**src/rtl/seg7_pkg.sv**
```systemverilog
// Shared constants for the multiplexed 4-digit seven-segment display.
// Segment vectors are ordered {g,f,e,d,c,b,a}, and all outputs are active-low.
package seg7_pkg;

  localparam int DIGIT_COUNT = 4;

  typedef enum logic [1:0] {
    DIG0 = 2'd0,
    DIG1 = 2'd1,
    DIG2 = 2'd2,
    DIG3 = 2'd3
  } digit_e;

  // Entry [n] is the glyph for decimal digit n.
  localparam logic [9:0][6:0] SEG_PATTERNS = {
    7'b0010000,  // 9
    7'b0000000,  // 8
    7'b1111000,  // 7
    7'b0000010,  // 6
    7'b0010010,  // 5
    7'b0011001,  // 4
    7'b0110000,  // 3
    7'b0100100,  // 2
    7'b1111001,  // 1
    7'b1000000   // 0
  };

  localparam logic [6:0] SEG_DASH = 7'b0111111;
  localparam logic [6:0] SEG_OFF  = 7'b1111111;
  localparam logic [3:0] AN_OFF   = 4'b1111;
  localparam logic       DP_OFF   = 1'b1;

endpackage

```
**src/rtl/seg7_time_display_if.sv**
```systemverilog
// Display bus: the BCD readings and run flag going in, and the anode, segment
// and decimal-point drives coming out.
interface seg7_time_display_if;

  logic [7:0] time_reading;
  logic [7:0] aux_reading;
  logic       count_enabled;
  logic [3:0] an;
  logic [6:0] seg;
  logic       dp;

  modport master (
    output time_reading, aux_reading, count_enabled,
    input  an, seg, dp
  );

  modport slave (
    input  time_reading, aux_reading, count_enabled,
    output an, seg, dp
  );

endinterface

```
**src/rtl/bcd_to_seg7.sv**
```systemverilog
// Combinational BCD-to-seven-segment decoder (active-low, {g,f,e,d,c,b,a}).
// Nibble values 10 through 15 show a dash.
module bcd_to_seg7
  import seg7_pkg::*;
(
  input  logic [3:0] i_bcd,
  output logic [6:0] o_seg
);

  always_comb begin
    // NOTE: assign a default first so every path drives o_seg and no latch is inferred.
    o_seg = SEG_DASH;
    if (i_bcd <= 4'd9) begin
      o_seg = SEG_PATTERNS[i_bcd];
    end
  end

endmodule

```
**src/rtl/seg7_time_display.sv**
```systemverilog
// Four-digit multiplexed time display with per-frame input snapshots, anti-ghost
// blanking and a separator dot that blinks while paused.
// Optional: define SEG7_LEADING_ZERO_BLANK_EN to blank zero tens digits (1 and 3).
module seg7_time_display
  import seg7_pkg::*;
#(
  parameter int CLK_FREQ     = 100000000,
  parameter int DIGIT_PERIOD = 25000,
  parameter int BLANK_CYCLES = 16
) (
  input  logic                clk,
  input  logic                init_regs_n,
  seg7_time_display_if.slave  bus
);

  localparam int SLOT_W     = $clog2(DIGIT_PERIOD);
  localparam int BLINK_HALF = (CLK_FREQ / 2 > 1) ? CLK_FREQ / 2 : 1;
  localparam int BLINK_W    = (BLINK_HALF > 1) ? $clog2(BLINK_HALF) : 1;

  localparam logic [SLOT_W-1:0]  SLOT_LAST  = SLOT_W'(DIGIT_PERIOD - 1);
  localparam logic [SLOT_W-1:0]  SLOT_BLANK = SLOT_W'(BLANK_CYCLES);
  localparam logic [BLINK_W-1:0] BLINK_LAST = BLINK_W'(BLINK_HALF - 1);

  logic [SLOT_W-1:0]  r_slot_cnt;
  digit_e             r_digit_idx;
  logic [7:0]         r_time_snap;
  logic [7:0]         r_aux_snap;
  logic [BLINK_W-1:0] r_blink_cnt;
  logic               r_blink_lit;
  logic [3:0]         r_an;
  logic [6:0]         r_seg;
  logic               r_dp;

  logic [3:0] w_nibble;
  logic [6:0] w_seg;
  logic       w_active;
  logic       w_lz_blank;
  logic [3:0] w_an_next;
  logic       w_dp_next;

  // Scan timing. The snapshot is refreshed only on the 3->0 digit wrap, so each
  // frame shows one coherent reading.
  always_ff @(posedge clk or negedge init_regs_n) begin
    if (!init_regs_n) begin
      r_slot_cnt  <= '0;
      r_digit_idx <= DIG0;
      r_time_snap <= '0;
      r_aux_snap  <= '0;
    end else begin
      // NOTE: use non-blocking assignments so every register updates from pre-edge values.
      if (r_slot_cnt == SLOT_LAST) begin
        r_slot_cnt  <= '0;
        r_digit_idx <= digit_e'(r_digit_idx + 2'd1);
        if (r_digit_idx == DIG3) begin
          r_time_snap <= bus.time_reading;
          r_aux_snap  <= bus.aux_reading;
        end
      end else begin
        r_slot_cnt <= r_slot_cnt + 1'b1;
      end
    end
  end

  // While running, the counter is held so that every pause starts with a full lit half-period.
  always_ff @(posedge clk or negedge init_regs_n) begin
    if (!init_regs_n) begin
      r_blink_cnt <= '0;
      r_blink_lit <= 1'b1;
    end else if (bus.count_enabled) begin
      r_blink_cnt <= '0;
      r_blink_lit <= 1'b1;
    end else if (r_blink_cnt == BLINK_LAST) begin
      r_blink_cnt <= '0;
      r_blink_lit <= ~r_blink_lit;
    end else begin
      r_blink_cnt <= r_blink_cnt + 1'b1;
    end
  end

  always_comb begin
    w_nibble = r_time_snap[3:0];
    case (r_digit_idx)
      DIG0: w_nibble = r_time_snap[3:0];
      DIG1: w_nibble = r_time_snap[7:4];
      DIG2: w_nibble = r_aux_snap[3:0];
      DIG3: w_nibble = r_aux_snap[7:4];
    endcase
  end

  bcd_to_seg7 u_bcd_to_seg7 (
    .i_bcd (w_nibble),
    .o_seg (w_seg)
  );

`ifdef SEG7_LEADING_ZERO_BLANK_EN
  assign w_lz_blank = ((r_digit_idx == DIG1) || (r_digit_idx == DIG3)) && (w_nibble == 4'd0);
`else
  assign w_lz_blank = 1'b0;
`endif

  assign w_active  = (r_slot_cnt >= SLOT_BLANK);
  assign w_an_next = (w_active && !w_lz_blank) ? ~(4'b0001 << r_digit_idx) : AN_OFF;
  assign w_dp_next = ~(w_active && (r_digit_idx == DIG2) && r_blink_lit);

  // Registered drives; the async reset turns the display off without waiting for a clock.
  always_ff @(posedge clk or negedge init_regs_n) begin
    if (!init_regs_n) begin
      r_an  <= AN_OFF;
      r_seg <= SEG_OFF;
      r_dp  <= DP_OFF;
    end else begin
      r_an  <= w_an_next;
      r_seg <= w_seg;
      r_dp  <= w_dp_next;
    end
  end

  assign bus.an  = r_an;
  assign bus.seg = r_seg;
  assign bus.dp  = r_dp;

endmodule
```
**src/flat_wrapper.sv**
```systemverilog
// flat-port wrapper written by rule: the top's interface ports become plain ports
module seg7_time_display_flat import seg7_pkg::*;
#(
  parameter int CLK_FREQ     = 100000000,
  parameter int DIGIT_PERIOD = 25000,
  parameter int BLANK_CYCLES = 16
)
  (clk, init_regs_n, bus_time_reading, bus_aux_reading, bus_count_enabled, bus_an, bus_seg, bus_dp);
  seg7_time_display_if bus_i ();
  input  logic clk;
  input  logic init_regs_n;
  input wire logic [$bits(bus_i.time_reading)-1:0] bus_time_reading;
  input wire logic [$bits(bus_i.aux_reading)-1:0] bus_aux_reading;
  input wire logic [$bits(bus_i.count_enabled)-1:0] bus_count_enabled;
  output wire logic [$bits(bus_i.an)-1:0] bus_an;
  output wire logic [$bits(bus_i.seg)-1:0] bus_seg;
  output wire logic [$bits(bus_i.dp)-1:0] bus_dp;
  assign bus_i.time_reading = bus_time_reading;
  assign bus_i.aux_reading = bus_aux_reading;
  assign bus_i.count_enabled = bus_count_enabled;
  assign bus_an = bus_i.an;
  assign bus_seg = bus_i.seg;
  assign bus_dp = bus_i.dp;
  seg7_time_display #(.CLK_FREQ(CLK_FREQ), .DIGIT_PERIOD(DIGIT_PERIOD), .BLANK_CYCLES(BLANK_CYCLES)) u_core (.clk(clk), .init_regs_n(init_regs_n), .bus(bus_i));
endmodule
```
**config.mk**
```make
export PLATFORM = asap7
export DESIGN_NAME = seg7_time_display_flat
export DESIGN_NICKNAME = d
export VERILOG_FILES = /design/src/rtl/seg7_pkg.sv /design/src/rtl/seg7_time_display_if.sv /design/src/rtl/bcd_to_seg7.sv /design/src/rtl/seg7_time_display.sv /design/src/flat_wrapper.sv
export SDC_FILE = /design/constraint.sdc
export NUM_CORES = 1
export LEC_CHECK = 0
export BUFFER_PORTS_ARGS = -buffer_cell BUFx4_ASAP7_75t_R
export CAP_MARGIN = 20
export CORE_ASPECT_RATIO = 0.8
export CORE_MARGIN = 1
export CORE_UTILIZATION = 30
export CORNER = TC
export DETAILED_ROUTE_END_ITERATION = 16
export MAX_ROUTING_LAYER = M5
export PLACE_DENSITY = 0.6
export SETUP_SLACK_MARGIN = 2.0
export SYNTH_ARGS = -nofsm -noshare
export SYNTH_HDL_FRONTEND = slang
export SYNTH_SLANG_ARGS = --single-unit
```
**constraint.sdc**
```tcl
# times in ps, capacitances in fF
create_clock -name clk -period 750 [get_ports clk]
set_clock_uncertainty 20 [all_clocks]
set_input_delay 37.5 -clock clk [delete_from_list [all_inputs] [get_ports clk]]
set_output_delay 37.5 -clock clk [all_outputs]
set_load 0.5 [all_outputs]
```
==> Word-level counts from Yosys, hierarchy flattened <==
Memory sizes are Yosys's and may differ from the RTL's.
Index checks and enable logic that the tools add are counted.
{ "word_totals": {"reg_bits": 72, "out_inout_bits": 12, "mem_bits_ro": 112, "inputBits": 19, "elab_cells": 39, "mem_count": 1} }
{ "op_classes": {"n_lt_le_gt_ge": 3, "reduce_logical": 5, "eq_ne": 5, "shift": 1, "mux": 9, "bitwise": 3, "addsub": 3} }
{ "mem_list": {"columns": ["memory", "depth", "word_bits", "rd", "rd_ports_with_merged_regs", "wr", "line", "source"], "rows": [
  ["(no name shown)", 16, 7, 1, 0, 0, "bcd_to_seg7.sv:14", "o_seg = SEG_PATTERNS[i_bcd];"]
]} }
{ "op_table": {"columns": ["operator", "n"], "rows": [
  ["$mux 26", 2],
  ["$add 26x1->26 const B", 1],
  ["$eq 26x26->1 const B", 1],
  ["$pmux 4 s4", 1],
  ["$add 15x1->15 const B", 1],
  ["$eq 15x15->1 const B", 1],
  ["$ge 15x5->1 const B", 1],
  ["$mux 15", 1],
  ["$mux 7", 2],
  ["$lt 4x5->1 const B", 1],
  ["$eq 2x2->1 const B", 2],
  ["$le 4x4->1 const B", 1],
  ["$mux 4", 1],
  ["$not 4->4", 1],
  ["$shl 1x2->4 const A", 1],
  ["$add 2x1->2 const B", 1],
  ["$eq 2x1->1 const B", 1],
  ["$logic_and 1x1->1", 2],
  ["$logic_not 2->1", 1],
  ["$mux 1", 2],
  ["$not 1->1", 2],
  ["$reduce_and 2->1", 1],
  ["$reduce_bool 2->1", 1]
]} }

==> Longest topological paths before layout <==
Gate-level depths: netlist of the first run.
{ "logic_depth": {"ltp_word": 5, "mapped_depth": 7, "ltp_nobuf": 5} }

==> By module <==
Synthesis of the first run repeated with hierarchy kept, for this count alone.
{ "hier_totals": {"cells_unflattened": 371, "area_unflattened_um2": 55.914} }
{ "modules_own_cells": {"columns": ["mod", "cells_each", "seq_area_each_um2", "area_per_inst_um2", "instances"], "rows": [
  ["seg7_time_display", 343, 27.294, 53.319, 1],
  ["bcd_to_seg7", 28, 0.000, 2.595, 1]
]} }

==> Worst setup path after synthesis of the first run <==
No wires, ideal clock.
{ "synth_timing": {"path_kind": "register to register", "from": "register u_core.r_blink_cnt[0]", "to": "register u_core.r_blink_cnt[20]", "path_buffers": 2, "stages_incl_launch_ff": 8, "setup_time_ps": 18.5, "t_arrival_ps": 300.3, "required_time_ps": 711.5, "synth_period_minus_slack_ps": 338.9, "path_slack_ps": 411.1, "path_cell_list": "DFFASRHQNx1 > OR5x1 > BUFx3 > OR4x1 > BUFx6f > OR3x1 > XOR2x2 > AND2x4"} }
{ "synth_via": {"elab_chain_len": 3, "elab_cells_between_ends": 4, "classes_between": "add/sub: 1; eq/ne: 1; mux: 2"} }
{ "synth_lines": {"columns": ["element", "line", "source"], "rows": [
  ["start: declaration", "seg7_time_display.sv:28", "logic [BLINK_W-1:0] r_blink_cnt;"],
  ["start signal: assignment", "seg7_time_display.sv:76", "r_blink_cnt <= r_blink_cnt + 1'b1;"],
  ["$add 26x1->26 or $eq 26x26->1 (tied branches)", "seg7_time_display.sv:76, seg7_time_display.sv:72", null],
  ["$mux 26 *", "seg7_time_display.sv:72", "end else if (r_blink_cnt == BLINK_LAST) begin"],
  ["$mux 26 *", "seg7_time_display.sv:69", "end else if (bus.count_enabled) begin"]
]} }
Every way passes the cells marked *; elsewhere a longest branch is shown, timed or not.
A chain may end at the register's enable or synchronous reset.

==> Worst setup path in the final report of the first run <==
{ "layout_timing": {"from": "register u_core.r_digit_idx[0]", "to": "register u_core.r_time_snap[2]"} }
{ "layout_via": {"elab_chain_len": 2} }
{ "layout_lines": {"columns": ["element", "line", "source"], "rows": [
  ["start: declaration", "seg7_time_display.sv:25", "digit_e r_digit_idx;"],
  ["start signal: assignment", "seg7_time_display.sv:53", "r_digit_idx <= digit_e'(r_digit_idx + 2'd1);"],
  ["$eq 2x2->1", "seg7_time_display.sv:54", "if (r_digit_idx == DIG3) begin"],
  ["$reduce_and 2->1 (no line)", null, null],
  ["end signal: assignment", "seg7_time_display.sv:55", "r_time_snap <= bus.time_reading;"],
  ["end: declaration", "seg7_time_display.sv:26", "logic [7:0] r_time_snap;"]
]} }
No other way between the ends.

==> reports/results.txt, run 1 <==
The net count of the finished layout is 477. The checks that failed: hold timing. The number of nets with antenna violations after routing was 0. The effective utilization at floorplan was 0.303; the final cell utilization of the core was 0.375.

The share of the cycle needed by the critical path after routing is 0.552. Total power for the finished layout comes to 0.163 mW. Largest buffer count on any clock path: 2. The run gives 3,160 as the number of global-route vias before repair. Traced cell by cell, the critical path runs through OR2x2, OR5x1, NAND2x1, OA21x2. Max-cap violations in this run came to 0. The run gives 0 as the max-slew violation count. The worst-case headroom to the max-slew limit was 0.123; the number of distinct library cell variants in the gate-level netlist after synthesis was 29. The global-route wire length before repair is 1.45 mm, and the total negative setup slack is 0 ps.

The number of hold buffers added after CTS was 35. The tools report the worst voltage drop across the vdd grid as 0.904 mV. The worst setup path is captured at a flop. For the post-detailed-placement half-perimeter wirelength, the log shows 596 um. Input and output buffers added on the ports amount to 30. The kind of cell adding the most delay to the critical path is simple AND/OR/NAND/NOR gates. In this run the number of H-tree levels came out at 3. At the pin with the least slew margin, the transition time is 281 ps.

Setup violations remaining at the end of the flow were counted as 0. From bottom edge to top edge, the die measures 13.7 um. The slowest cell on the critical path is OR5x1_ASAP7_75t_R.

The die area is 228 um^2, and the highest cell delay on the worst timing path is 139 ps. The core region is 169 um^2. In this run the horizontal extent of the chip is 16.6 um.

Total overflow reported by the global router: 0. The share of flip-flops with an asynchronous set or reset after synthesis is 1.00. The first detailed-routing pass took 3 iterations.

The flow ran to the end, but the final reports show violations. Using the TritonRoute via totals, the vias-per-cell ratio works out to 6.05. The class of the tightest hold or removal check is primary input to asynchronous set/reset pin.

Among all flip-flop cells after synthesis, the most frequent one is DFFASRHQNx1_ASAP7_75t_R. In this run the core area contains 43 standard-cell rows. Together, buffers and inverters on the worst path number 0. Counting every instance in the synthesized netlist gives 323. In this run, CTS created clock tree buffers numbering 9. Summed over all nets, wire length on M3 after detailed routing comes to 411 um. The fraction of the yosys area taken by sequential cells is 0.532. Summed over all nets, wire length on M4 after detailed routing comes to 54 um.

The tools report the cell at the root of the clock tree as BUFx4_ASAP7_75t_R. The worst hold-check slack was -0.598 ps; the number of vias in the routed layout was 3,316. Data on the critical path is required at its endpoint by 774 ps.

For this run, design rule violations remaining after detail routing come to 0. The clock reaches the later pin of the worst-skew pair after 63 ps. The run gives 363 um as the wire length on M2. TritonCTS built the clock tree.

The fraction of layout cells with a size suffix above 1 is 0.351, and the number of resized instances in the post-cts repair step is 0. The tools report the final-layout fill cell count as 810. By startpoint and endpoint, the worst setup path is classified as flop to flop. The synthesis-to-layout area growth is 23.7%, and the critical path arrival is 438 ps. The post-CTS setup repair buffer count is 0.

The number of ports placed on the die boundary is 31. The power density over the cells is 2570 nW/um^2. Clock tree synthesis found a total of 72 sinks. Cell area after synthesis: 51.3 um^2. Dividing the detail-routed wire length by the instance count gives 1.54 um.

The number of hold-slack violations in the final timing report came out at 1. The average cell area after synthesis was 0.159 um^2; the static power due to leakage was 49.1 nW. The routed design has 846 um of wire. Setup repair after global routing left no endpoint under its margin. Routability-driven placement finished with a final weighted congestion of 0.572.

Entering global routing, the biggest net connects 73 pins. The clock transition at the register clock pins on the worst setup and hold paths after CTS was 22 ps. The startpoint type of the worst setup path was a flop. In the layout the commonest cells are DFFASRHQNx1_ASAP7_75t_R, TIEHIx1_ASAP7_75t_R, BUFx4_ASAP7_75t_R, NAND2x1_ASAP7_75t_R, BUFx2_ASAP7_75t_R. The count of warnings emitted by yosys came out at 1. The total routing usage reported by global routing came out at 0.0626. Biggest fanout along the worst timing path: 32. The run gives 0 as the diode insertion count for antenna repair.

The final critical path time including I/O delays and setup is 414 ps, and the flop and latch count out of synthesis is 72. Based on the critical path, the design can be clocked at up to 2420 MHz. In this run, the number of DRC markers left after iteration 0 of detailed routing was 112.
metrics by stage:
| step | cells | area (um^2) | setup WS, ps |
|---|---|---|---|
| 6_report | 548 | 63.5 | 336 |
| 4_1_cts | 548 | 63.5 | 340 |
| 2_1_floorplan | 394 | 54.4 | 411 |
| 3_5_place_dp | 498 | 59.0 | 337 |
| 3_3_place_gp | 498 | 59.0 | 347 |
| 5_1_grt | 548 | 63.5 | 323 |
cell usage after synthesis, types with 5 or more instances:
cell type / n / area share
NAND2x1_ASAP7_75t_R: 38 / 0.065
NOR2x1_ASAP7_75t_R: 7 / 0.012
OR4x1_ASAP7_75t_R: 11 / 0.022
INVx1_ASAP7_75t_R: 23 / 0.020
OA211x2_ASAP7_75t_R: 7 / 0.016
AND3x1_ASAP7_75t_R: 20 / 0.034
BUFx2_ASAP7_75t_R: 10 / 0.014
DFFASRHQNx1_ASAP7_75t_R: 72 / 0.53
OR2x2_ASAP7_75t_R: 14 / 0.024
XOR2x2_ASAP7_75t_R: 11 / 0.034
OA21x2_ASAP7_75t_R: 21 / 0.042
OAI21x1_ASAP7_75t_R: 14 / 0.032
XNOR2x2_ASAP7_75t_R: 5 / 0.016
OR3x1_ASAP7_75t_R: 23 / 0.039
AND2x2_ASAP7_75t_R: 21 / 0.036
OR5x1_ASAP7_75t_R: 5 / 0.011
cell families (layout without fill, tap and decap cells):
family | count (synthesis) | after routing | share of synthesized area
xor gates and xnor gates | 16 | 16 | 0.0500
other | 1 | 72 | 0.000852
and+or+nand+nor | 147 | 147 | 0.263
buffers and inverters | 35 | 103 | 0.0383
AOI/OAI and AO/OA | 52 | 52 | 0.116
DFF | 72 | 72 | 0.532
state kept, by name, summed over array words and instances, names as in the netlist:
register,cells
u_core.r_blink_cnt,26
u_core.r_slot_cnt,15
u_core.r_aux_snap,8
u_core.r_time_snap,8
u_core.bus.seg,7
u_core.bus.an,4
u_core.r_digit_idx,2
u_core.bus.dp,1
u_core.r_blink_lit,1
final timing paths:
kind / from / end / slack, ps / cells past startpoint
worst max register to register: u_core.r_digit_idx[0] / u_core.r_time_snap[2] / 336 / 4
worst max-delay path: u_core.r_digit_idx[0] / u_core.r_time_snap[2] / 336 / 4
worst min-delay path: init_regs_n / u_core.r_blink_cnt[1] / -0.6 / 2
worst min register to register: u_core.r_slot_cnt[0] / u_core.r_slot_cnt[0] / 44 / 0
min in group clk: bus_count_enabled / u_core.r_blink_cnt[16] / 6 / 4
max in group asynchronous: init_regs_n / u_core.bus.an[0] / 611 / 2
per-layer routing:
layer / GRT usage / part of all wire / vias to the layer above
M1: - / - / 1288
M2: 0.115 / 0.43 / 1878
M3: 0.0888 / 0.49 / 125
M4: 0.0198 / 0.064 / 25
M5: 0.0133 / 0.020 / 0
M6: - / 0 / 0
M7: - / 0 / -
power breakdown:
part | internal, mW | switching, mW
Clock | 0.0464 | 0.0378
Combinational | 0.00524 | 0.00680
Sequential | 0.0664 | 0.000536
Total | 0.118 | 0.0452
layout make-up:
| class | instances | area, um^2 | area share |
|---|---|---|---|
| Clock inverter | 1 | 0.0729 | 0.00115 |
| Clock buffer | 14 | 1.85 | 0.0291 |
| Inverter | 23 | 1.01 | 0.0158 |
| Tie cell | 72 | 3.15 | 0.0496 |
| Sequential cell | 72 | 27.3 | 0.430 |
| Timing Repair Buffer | 65 | 5.61 | 0.0884 |
| Tap cell | 86 | 2.51 | 0.0395 |
| Multi-Input combinational cell | 215 | 22.0 | 0.347 |
No activity file was read; power rests on OpenSTA's default activity.
==> run 2, diff against run 1 <==
==> constraint.sdc (replaced) <==
# times in ps, capacitances in fF
create_clock -name clk -period 425 [get_ports clk]
set_clock_uncertainty 20 [all_clocks]
set_input_delay 21.25 -clock clk [delete_from_list [all_inputs] [get_ports clk]]
set_output_delay 21.25 -clock clk [all_outputs]
set_load 0.5 [all_outputs]
==> reports/results.txt, run 2 (synthesis results as in run 1) <==
For the post-layout total power, the log shows 0.290 mW. Number of buffers created by CTS: 9. The number of global-route vias before repair is 3,220, and the level count of the clock H-tree is 3. IR analysis of the VDD net gives a maximum drop of 1.53 mV.

The cell at the root of the clock tree was BUFx4_ASAP7_75t_R. The critical path arrival is 391 ps. The flow ran to the end, and the final reports show no timing, DRC or antenna violations.

For this run, design rule violations remaining after detail routing come to 0. The count of port buffers added during placement was 30; the pin count of the biggest net entering global routing was 60. The logs give 52.3 nW for the static power due to leakage and 43 for the number of rows created at floorplan. After legalization and detailed placement, the total HPWL measured 593 um.

The number of vias in the routed layout was 3,375; the flip-flop count of the largest register after layout was 26. Via-per-instance ratio: 5.89. STA classifies the critical path startpoint as a flop.

The largest registers in the layout are u_core.r_blink_cnt (26), u_core.r_slot_cnt (15). The effective utilization at floorplan is 0.303, and the final-report setup violation count is 0. Detailed-route wire length: 860 um.

Setup repair after global routing left no endpoint under its margin. The final critical path time including I/O delays and setup works out to 364 ps. The congestion estimate from routability-driven global placement came to 0.611. The diode insertion count for antenna repair was 0. The synthesis-to-layout area growth is 27.4%, and the global-route wire length before repair is 1.47 mm.

For the worst setup path, the data required time is 452 ps. The logs give 500 for the count of placed standard cells including taps and 0.0645 for the total routing usage reported by global routing. The die is 13.7 um tall. Once placement finished, the instance area stood at 59.2 um^2.

In this run the remaining antenna-violating nets after routing total 0. The run gives 65.4 um^2 as the summed area of non-filler cells in the final layout. Worst-case headroom to the max-slew limit: 0.600. The worst setup path is captured at a flop.

Total negative setup slack: 0 ps. The biggest fanout along the worst timing path is 9, and the number of hold-slack violations in the final timing report is 0. The clock transition at the register clock pins on the worst setup and hold paths after CTS works out to 23 ps. The tree built by TritonCTS fans out to 72 sinks. The run gives 78 as the number of violations reported at the end of detailed-routing iteration 0.

Count of placed standard cells in the final layout, fillers left out: 573. Ranked by flip-flop count, first place goes to u_core.r_blink_cnt. The die covers 228 um^2. The filler cells instantiated in the layout total 808. The transition time of the tightest slew-check pin works out to 128 ps.

TritonCTS built the clock tree. For the worst-skew pair, the clock arrives at the later sink with an insertion delay of 65 ps. The pre-antenna-repair detailed-routing pass consisted of 4 iterations.

The max-slew violation count is 0. The worst hold path belongs to the class primary input to asynchronous set/reset pin. In this run the horizontal extent of the chip is 16.6 um. In the layout the commonest cells are DFFASRHQNx1_ASAP7_75t_R, TIEHIx1_ASAP7_75t_R, BUFx2_ASAP7_75t_R, BUFx4_ASAP7_75t_R, NAND2x1_ASAP7_75t_R. For this run, the post-layout net count is 501. In this run the count of I/O pins placed on the die edge is 31. Across the run, the number of max-cap violations was 0.

The critical path is of the flop to flop type. The share of the cycle needed by the critical path after routing is 0.857, and the floorplan core area is 169 um^2. Counting along the longest clock path gives a buffer depth of 2. The fraction of layout cells with a size suffix above 1 is 0.384. Wire length per cell: 1.50 um. Power spread over the standard cell area amounts to 4440 nW/um^2.

The total overflow reported by the global router was 0; the achievable frequency was 2750 MHz.
-- run 2: changes by cell type in the layout (fill, tap and decap cells not counted) --
cell and change:
INVx4_ASAP7_75t_R +1, BUFx8_ASAP7_75t_R -1, BUFx2_ASAP7_75t_R +21, BUFx10_ASAP7_75t_R +1
INVx3_ASAP7_75t_R +1, BUFx3_ASAP7_75t_R +2
-- run 2: layer usage --
layer	track usage	wire, um
M3	0.0957	420
M4	0.0220	57
M7	-	0
M5	0.0161	22
M6	-	0
M2	0.109	360
-- run 2: power by group --
group	leakage, nW	internal (mW)	total (mW)	switching [mW]
sequential	10.8	0.117	0.118	0.000869
combinational	39.0	0.0101	0.0226	0.0124
clock	2.49	0.0781	0.150	0.0714
total	52.3	0.205	0.290	0.0847
-- run 2: critical path: stages, from the launching register on --
cell and delay, ps:
DFFASRHQNx1_ASAP7_75t_R 77, OR5x1_ASAP7_75t_R 74, OR4x1_ASAP7_75t_R 69, OR3x1_ASAP7_75t_R 47, XOR2x2_ASAP7_75t_R 39, AND2x4_ASAP7_75t_R 18
-- run 2: stage by stage --
step | setup slack [ps] | hold WS [ps] | util
2_1_floorplan | 86.1 | -25.4 | -
3_3_place_gp | 70.8 | 25.5 | 0.350
3_5_place_dp | 68.4 | 25.5 | 0.350
4_1_cts | 62.6 | 9.80 | 0.386
5_1_grt | 54.1 | 9.10 | 0.386
6_report | 60.9 | 4.53 | 0.386
-- run 2: final cells by class --
type	count	area, um^2	share of cell area
clock buffer	13	1.71	0.0261
tie	72	3.15	0.0481
multi-input combinational	215	22.0	0.337
clock inverter	3	0.233	0.00357
timing repair buffer	89	7.49	0.115
sequential	72	27.3	0.417
inverter	23	1.01	0.0154
tap	86	2.51	0.0383
-- run 2: worst paths after layout --
path / start / end / slack [ps] / cells after the start
min in group clk: bus_aux_reading[3] / u_core.r_aux_snap[3] / 14 / 5
hold / removal: init_regs_n / u_core.r_blink_cnt[25] / 5 / 5
max in group asynchronous: init_regs_n / u_core.bus.seg[0] / 320 / 5
setup / recovery: u_core.r_blink_cnt[0] / u_core.r_blink_cnt[20] / 61 / 5
setup reg to reg: u_core.r_blink_cnt[0] / u_core.r_blink_cnt[20] / 61 / 5
hold reg to reg: u_core.r_slot_cnt[0] / u_core.r_slot_cnt[0] / 43 / 0
-- run 2: repair_timing --
action / in CTS / in global routing
setup buffers: 0 / 0
hold buffers: 57 / 0
endpoints found under the hold margin: 86 / 0
==> run 3, diff against run 2 <==
--- a/config.mk
+++ b/config.mk
@@ -11,9 +11,11 @@
 export CORE_MARGIN = 1
 export CORE_UTILIZATION = 30
 export CORNER = TC
+export CTS_BUF_LIST = BUFx8_ASAP7_75t_R
 export DETAILED_ROUTE_END_ITERATION = 16
 export MAX_ROUTING_LAYER = M5
 export PLACE_DENSITY = 0.6
+export RECOVER_POWER = 100
 export SETUP_SLACK_MARGIN = 2.0
 export SYNTH_ARGS = -nofsm -noshare
 export SYNTH_HDL_FRONTEND = slang
==> reports/results.txt, run 3 (synthesis results as in run 1) <==
The terminating pin of the worst hold path is u_core.r_aux_snap[0]. The flow ran to the end, and the final reports show no timing, DRC or antenna violations. The final weighted congestion of routability-driven global placement came out at 0.611. The number of ports placed on the die boundary came out at 31. The share of the cycle needed by the critical path after routing was 0.851. The total area inside the core boundary comes to 169 um^2.

The flip-flop count of the largest register after layout is 26. The min-delay analysis places its worst path in the category primary input to flop. For the finished layout, the period the worst path requires is 361 ps. TritonCTS built the clock tree. The top cell types in the final layout, fill and taps aside, are DFFASRHQNx1_ASAP7_75t_R, TIEHIx1_ASAP7_75t_R, BUFx2_ASAP7_75t_R, NAND2x1_ASAP7_75t_R, BUFx4_ASAP7_75t_R. The critical path is of the flop to flop type. The fraction of layout cells with a size suffix above 1 is 0.359. For the critical path arrival, the log shows 378 ps.

The critical path contains buffers and inverters numbering 0 combined. The die boundary height is 13.7 um. The global-route wire length before repair was 1.41 mm; the number of violations of the max-capacitance limit was 0. The run gives 0.0199 as the worst-case headroom to the max-slew limit.

Count of port buffers added during placement: 30. After the first detailed-routing iteration, the DRC count stood at 76. The transition time of the tightest slew-check pin came out at 314 ps. The top register by number of flip-flops was u_core.r_blink_cnt.

The clock transition at the register clock pins on the worst setup and hold paths after CTS works out to 16 ps. Final hold analysis gives a worst-case slack of 10.4 ps. The number of hold-slack violations in the final timing report was 0.

The cell at the root of the clock tree was BUFx8_ASAP7_75t_R. The largest registers in the layout are u_core.r_blink_cnt (26), u_core.r_slot_cnt (15). The later pin in the worst-skew pair is clocked with a latency of 54 ps. The cell count of the worst hold path came out at 4. The origin of the critical flop-to-flop path is u_core.r_blink_cnt[0]. Setup violations remaining at the end of the flow were counted as 0. The tools report the flop-to-flop setup slack as 64 ps. The logs give 831 um for the detailed-route wire length and 0 for the number of nets with antenna violations after routing. The tools report the post-CTS setup repair buffer count as 0.

Summed over all failing endpoints, the final setup total negative slack is 0 ps. The tools report the total routing usage reported by global routing as 0.0618. The number of global-route vias before repair came out at 3,096.

The max-slew violation count was 0. STA puts the critical path data required time at 441 ps. Entering global routing, the biggest net connects 65 pins. The slowest cell on the critical path is DFFASRHQNx1_ASAP7_75t_R. The area growth from synthesis to layout is 24.9%. Row generation in the floorplan step produced 43 rows.

For this run the aggregate overflow at the end of global routing stands at 0. Counting along the longest clock path gives a buffer depth of 2. Counting cells, the worst reg-to-reg path comes to 5. The via-per-instance ratio works out to 5.92. Across the VDD grid, the largest voltage drop is 1.77 mV.

The H-tree was split into 3 levels. Tracing the worst setup path back leads to its startpoint at u_core.r_blink_cnt[0]. Summed over all nets, the half-perimeter wirelength after detailed placement is 593 um. Derived from the worst setup path, the maximum achievable clock frequency is 2770 MHz. The run gives 0.303 as the effective utilization at floorplan. In the routed design, unresolved DRC markers number 0. In this design, the stage delay of the slowest critical-path cell is 75 ps. For the number of buffers created by CTS, the log shows 9.

Worst min-delay path startpoint: bus_aux_reading[0]. The wire length per cell is 1.50 um, and the final-stage net count is 482. Setup repair after global routing left no endpoint under its margin. The biggest fanout along the worst timing path came out at 9. Power density over the cells: 4660 nW/um^2. The final route contains 3,280 vias.

Count of clock tree sinks: 72. In this run the horizontal extent of the chip is 16.6 um. The repair_antennas step left the layout with diodes totalling 0. The floorplan step defined a die boundary enclosing 228 um^2. The tools report the startpoint type of the worst setup path as a flop.

The number of gates resized after CTS was 0. The capture instance of the worst register-to-register path was u_core.r_blink_cnt[20]. For this run, the detailed router's first-pass iteration total came to 2. The cell family contributing the most delay on the critical path is simple AND/OR/NAND/NOR gates. Final-layout fill cell count: 805. The worst setup path is captured at a flop. The signal on the critical path passes through OR5x1, OR4x1, OR3x1, XOR2x2, AND2x4.

Summed over all cells, the static leakage comes to 49.9 nW.
-- run 3: changes by cell type in the layout (fill, tap and decap cells not counted) --
cell	change
BUFx2_ASAP7_75t_R	-15
BUFx4_ASAP7_75t_R	-10
BUFx8_ASAP7_75t_R	+8
BUFx10_ASAP7_75t_R	-3
INVx2_ASAP7_75t_R	+3
BUFx3_ASAP7_75t_R	-2
-- run 3: final cells by class --
| class | count | area, um^2 | share of cell area |
|---|---|---|---|
| repair buffers | 70 | 5.95 | 0.0928 |
| flip-flops and latches | 72 | 27.3 | 0.426 |
| tie cells | 72 | 3.15 | 0.0491 |
| multi-input cells | 215 | 22.0 | 0.344 |
| clock inverters | 6 | 0.408 | 0.00637 |
| clock buffers | 10 | 1.75 | 0.0273 |
| well taps | 86 | 2.51 | 0.0391 |
| inverters | 23 | 1.01 | 0.0157 |
-- run 3: how the worst max path moves through the flow --
stage | end | slack [ps] | cells after the start
3_3_place_gp | u_core.r_blink_cnt[20] | 71 | 5
6_report | u_core.r_blink_cnt[20] | 64 | 5
2_1_floorplan | u_core.r_blink_cnt[20] | 86 | 7
3_5_place_dp | u_core.r_blink_cnt[20] | 68 | 5
4_1_cts | u_core.r_blink_cnt[20] | 64 | 5
5_1_grt | u_core.r_blink_cnt[20] | 56 | 5
-- run 3: timing repair --
action / CTS / global route
endpoints found under the setup margin: 0 / 0
hold buffers: 38 / 0
endpoints found under the hold margin: 77 / 0
-- run 3: power by group --
group,switching (mW),total [mW],internal [mW],leakage (nW)
clock network,0.0741,0.158,0.0843,2.80
registers,0.000859,0.119,0.118,10.8
logic,0.0121,0.0215,0.00940,36.3
-- run 3: worst min-delay path, cell delays in order --
cell and delay [ps]:
BUFx2_ASAP7_75t_R 15, BUFx4_ASAP7_75t_R 24, BUFx2_ASAP7_75t_R 18, OA21x2_ASAP7_75t_R 22
-- run 3: per-stage QoR --
step	worst slack (ps)	total power, mW	instances	area (um^2)	utilization
4_1_cts	63.7	0.302	554	64.2	0.379
3_3_place_gp	70.8	0.138	500	59.2	0.350
3_5_place_dp	68.4	0.138	500	59.2	0.350
5_1_grt	56.4	0.311	554	64.1	0.379
2_1_floorplan	86.1	0.129	394	54.4	-
6_report	63.5	0.299	554	64.1	0.379
-- run 3: layer usage --
| layer | vias to the layer above | track usage | routed length, um |
|---|---|---|---|
| M7 | - | - | 0 |
| M6 | 0 | - | 0 |
| M5 | 0 | 0.0156 | 22 |
| M4 | 25 | 0.0215 | 52 |
| M3 | 119 | 0.0910 | 406 |
| M2 | 1837 | 0.105 | 349 |
| M1 | 1299 | - | - |
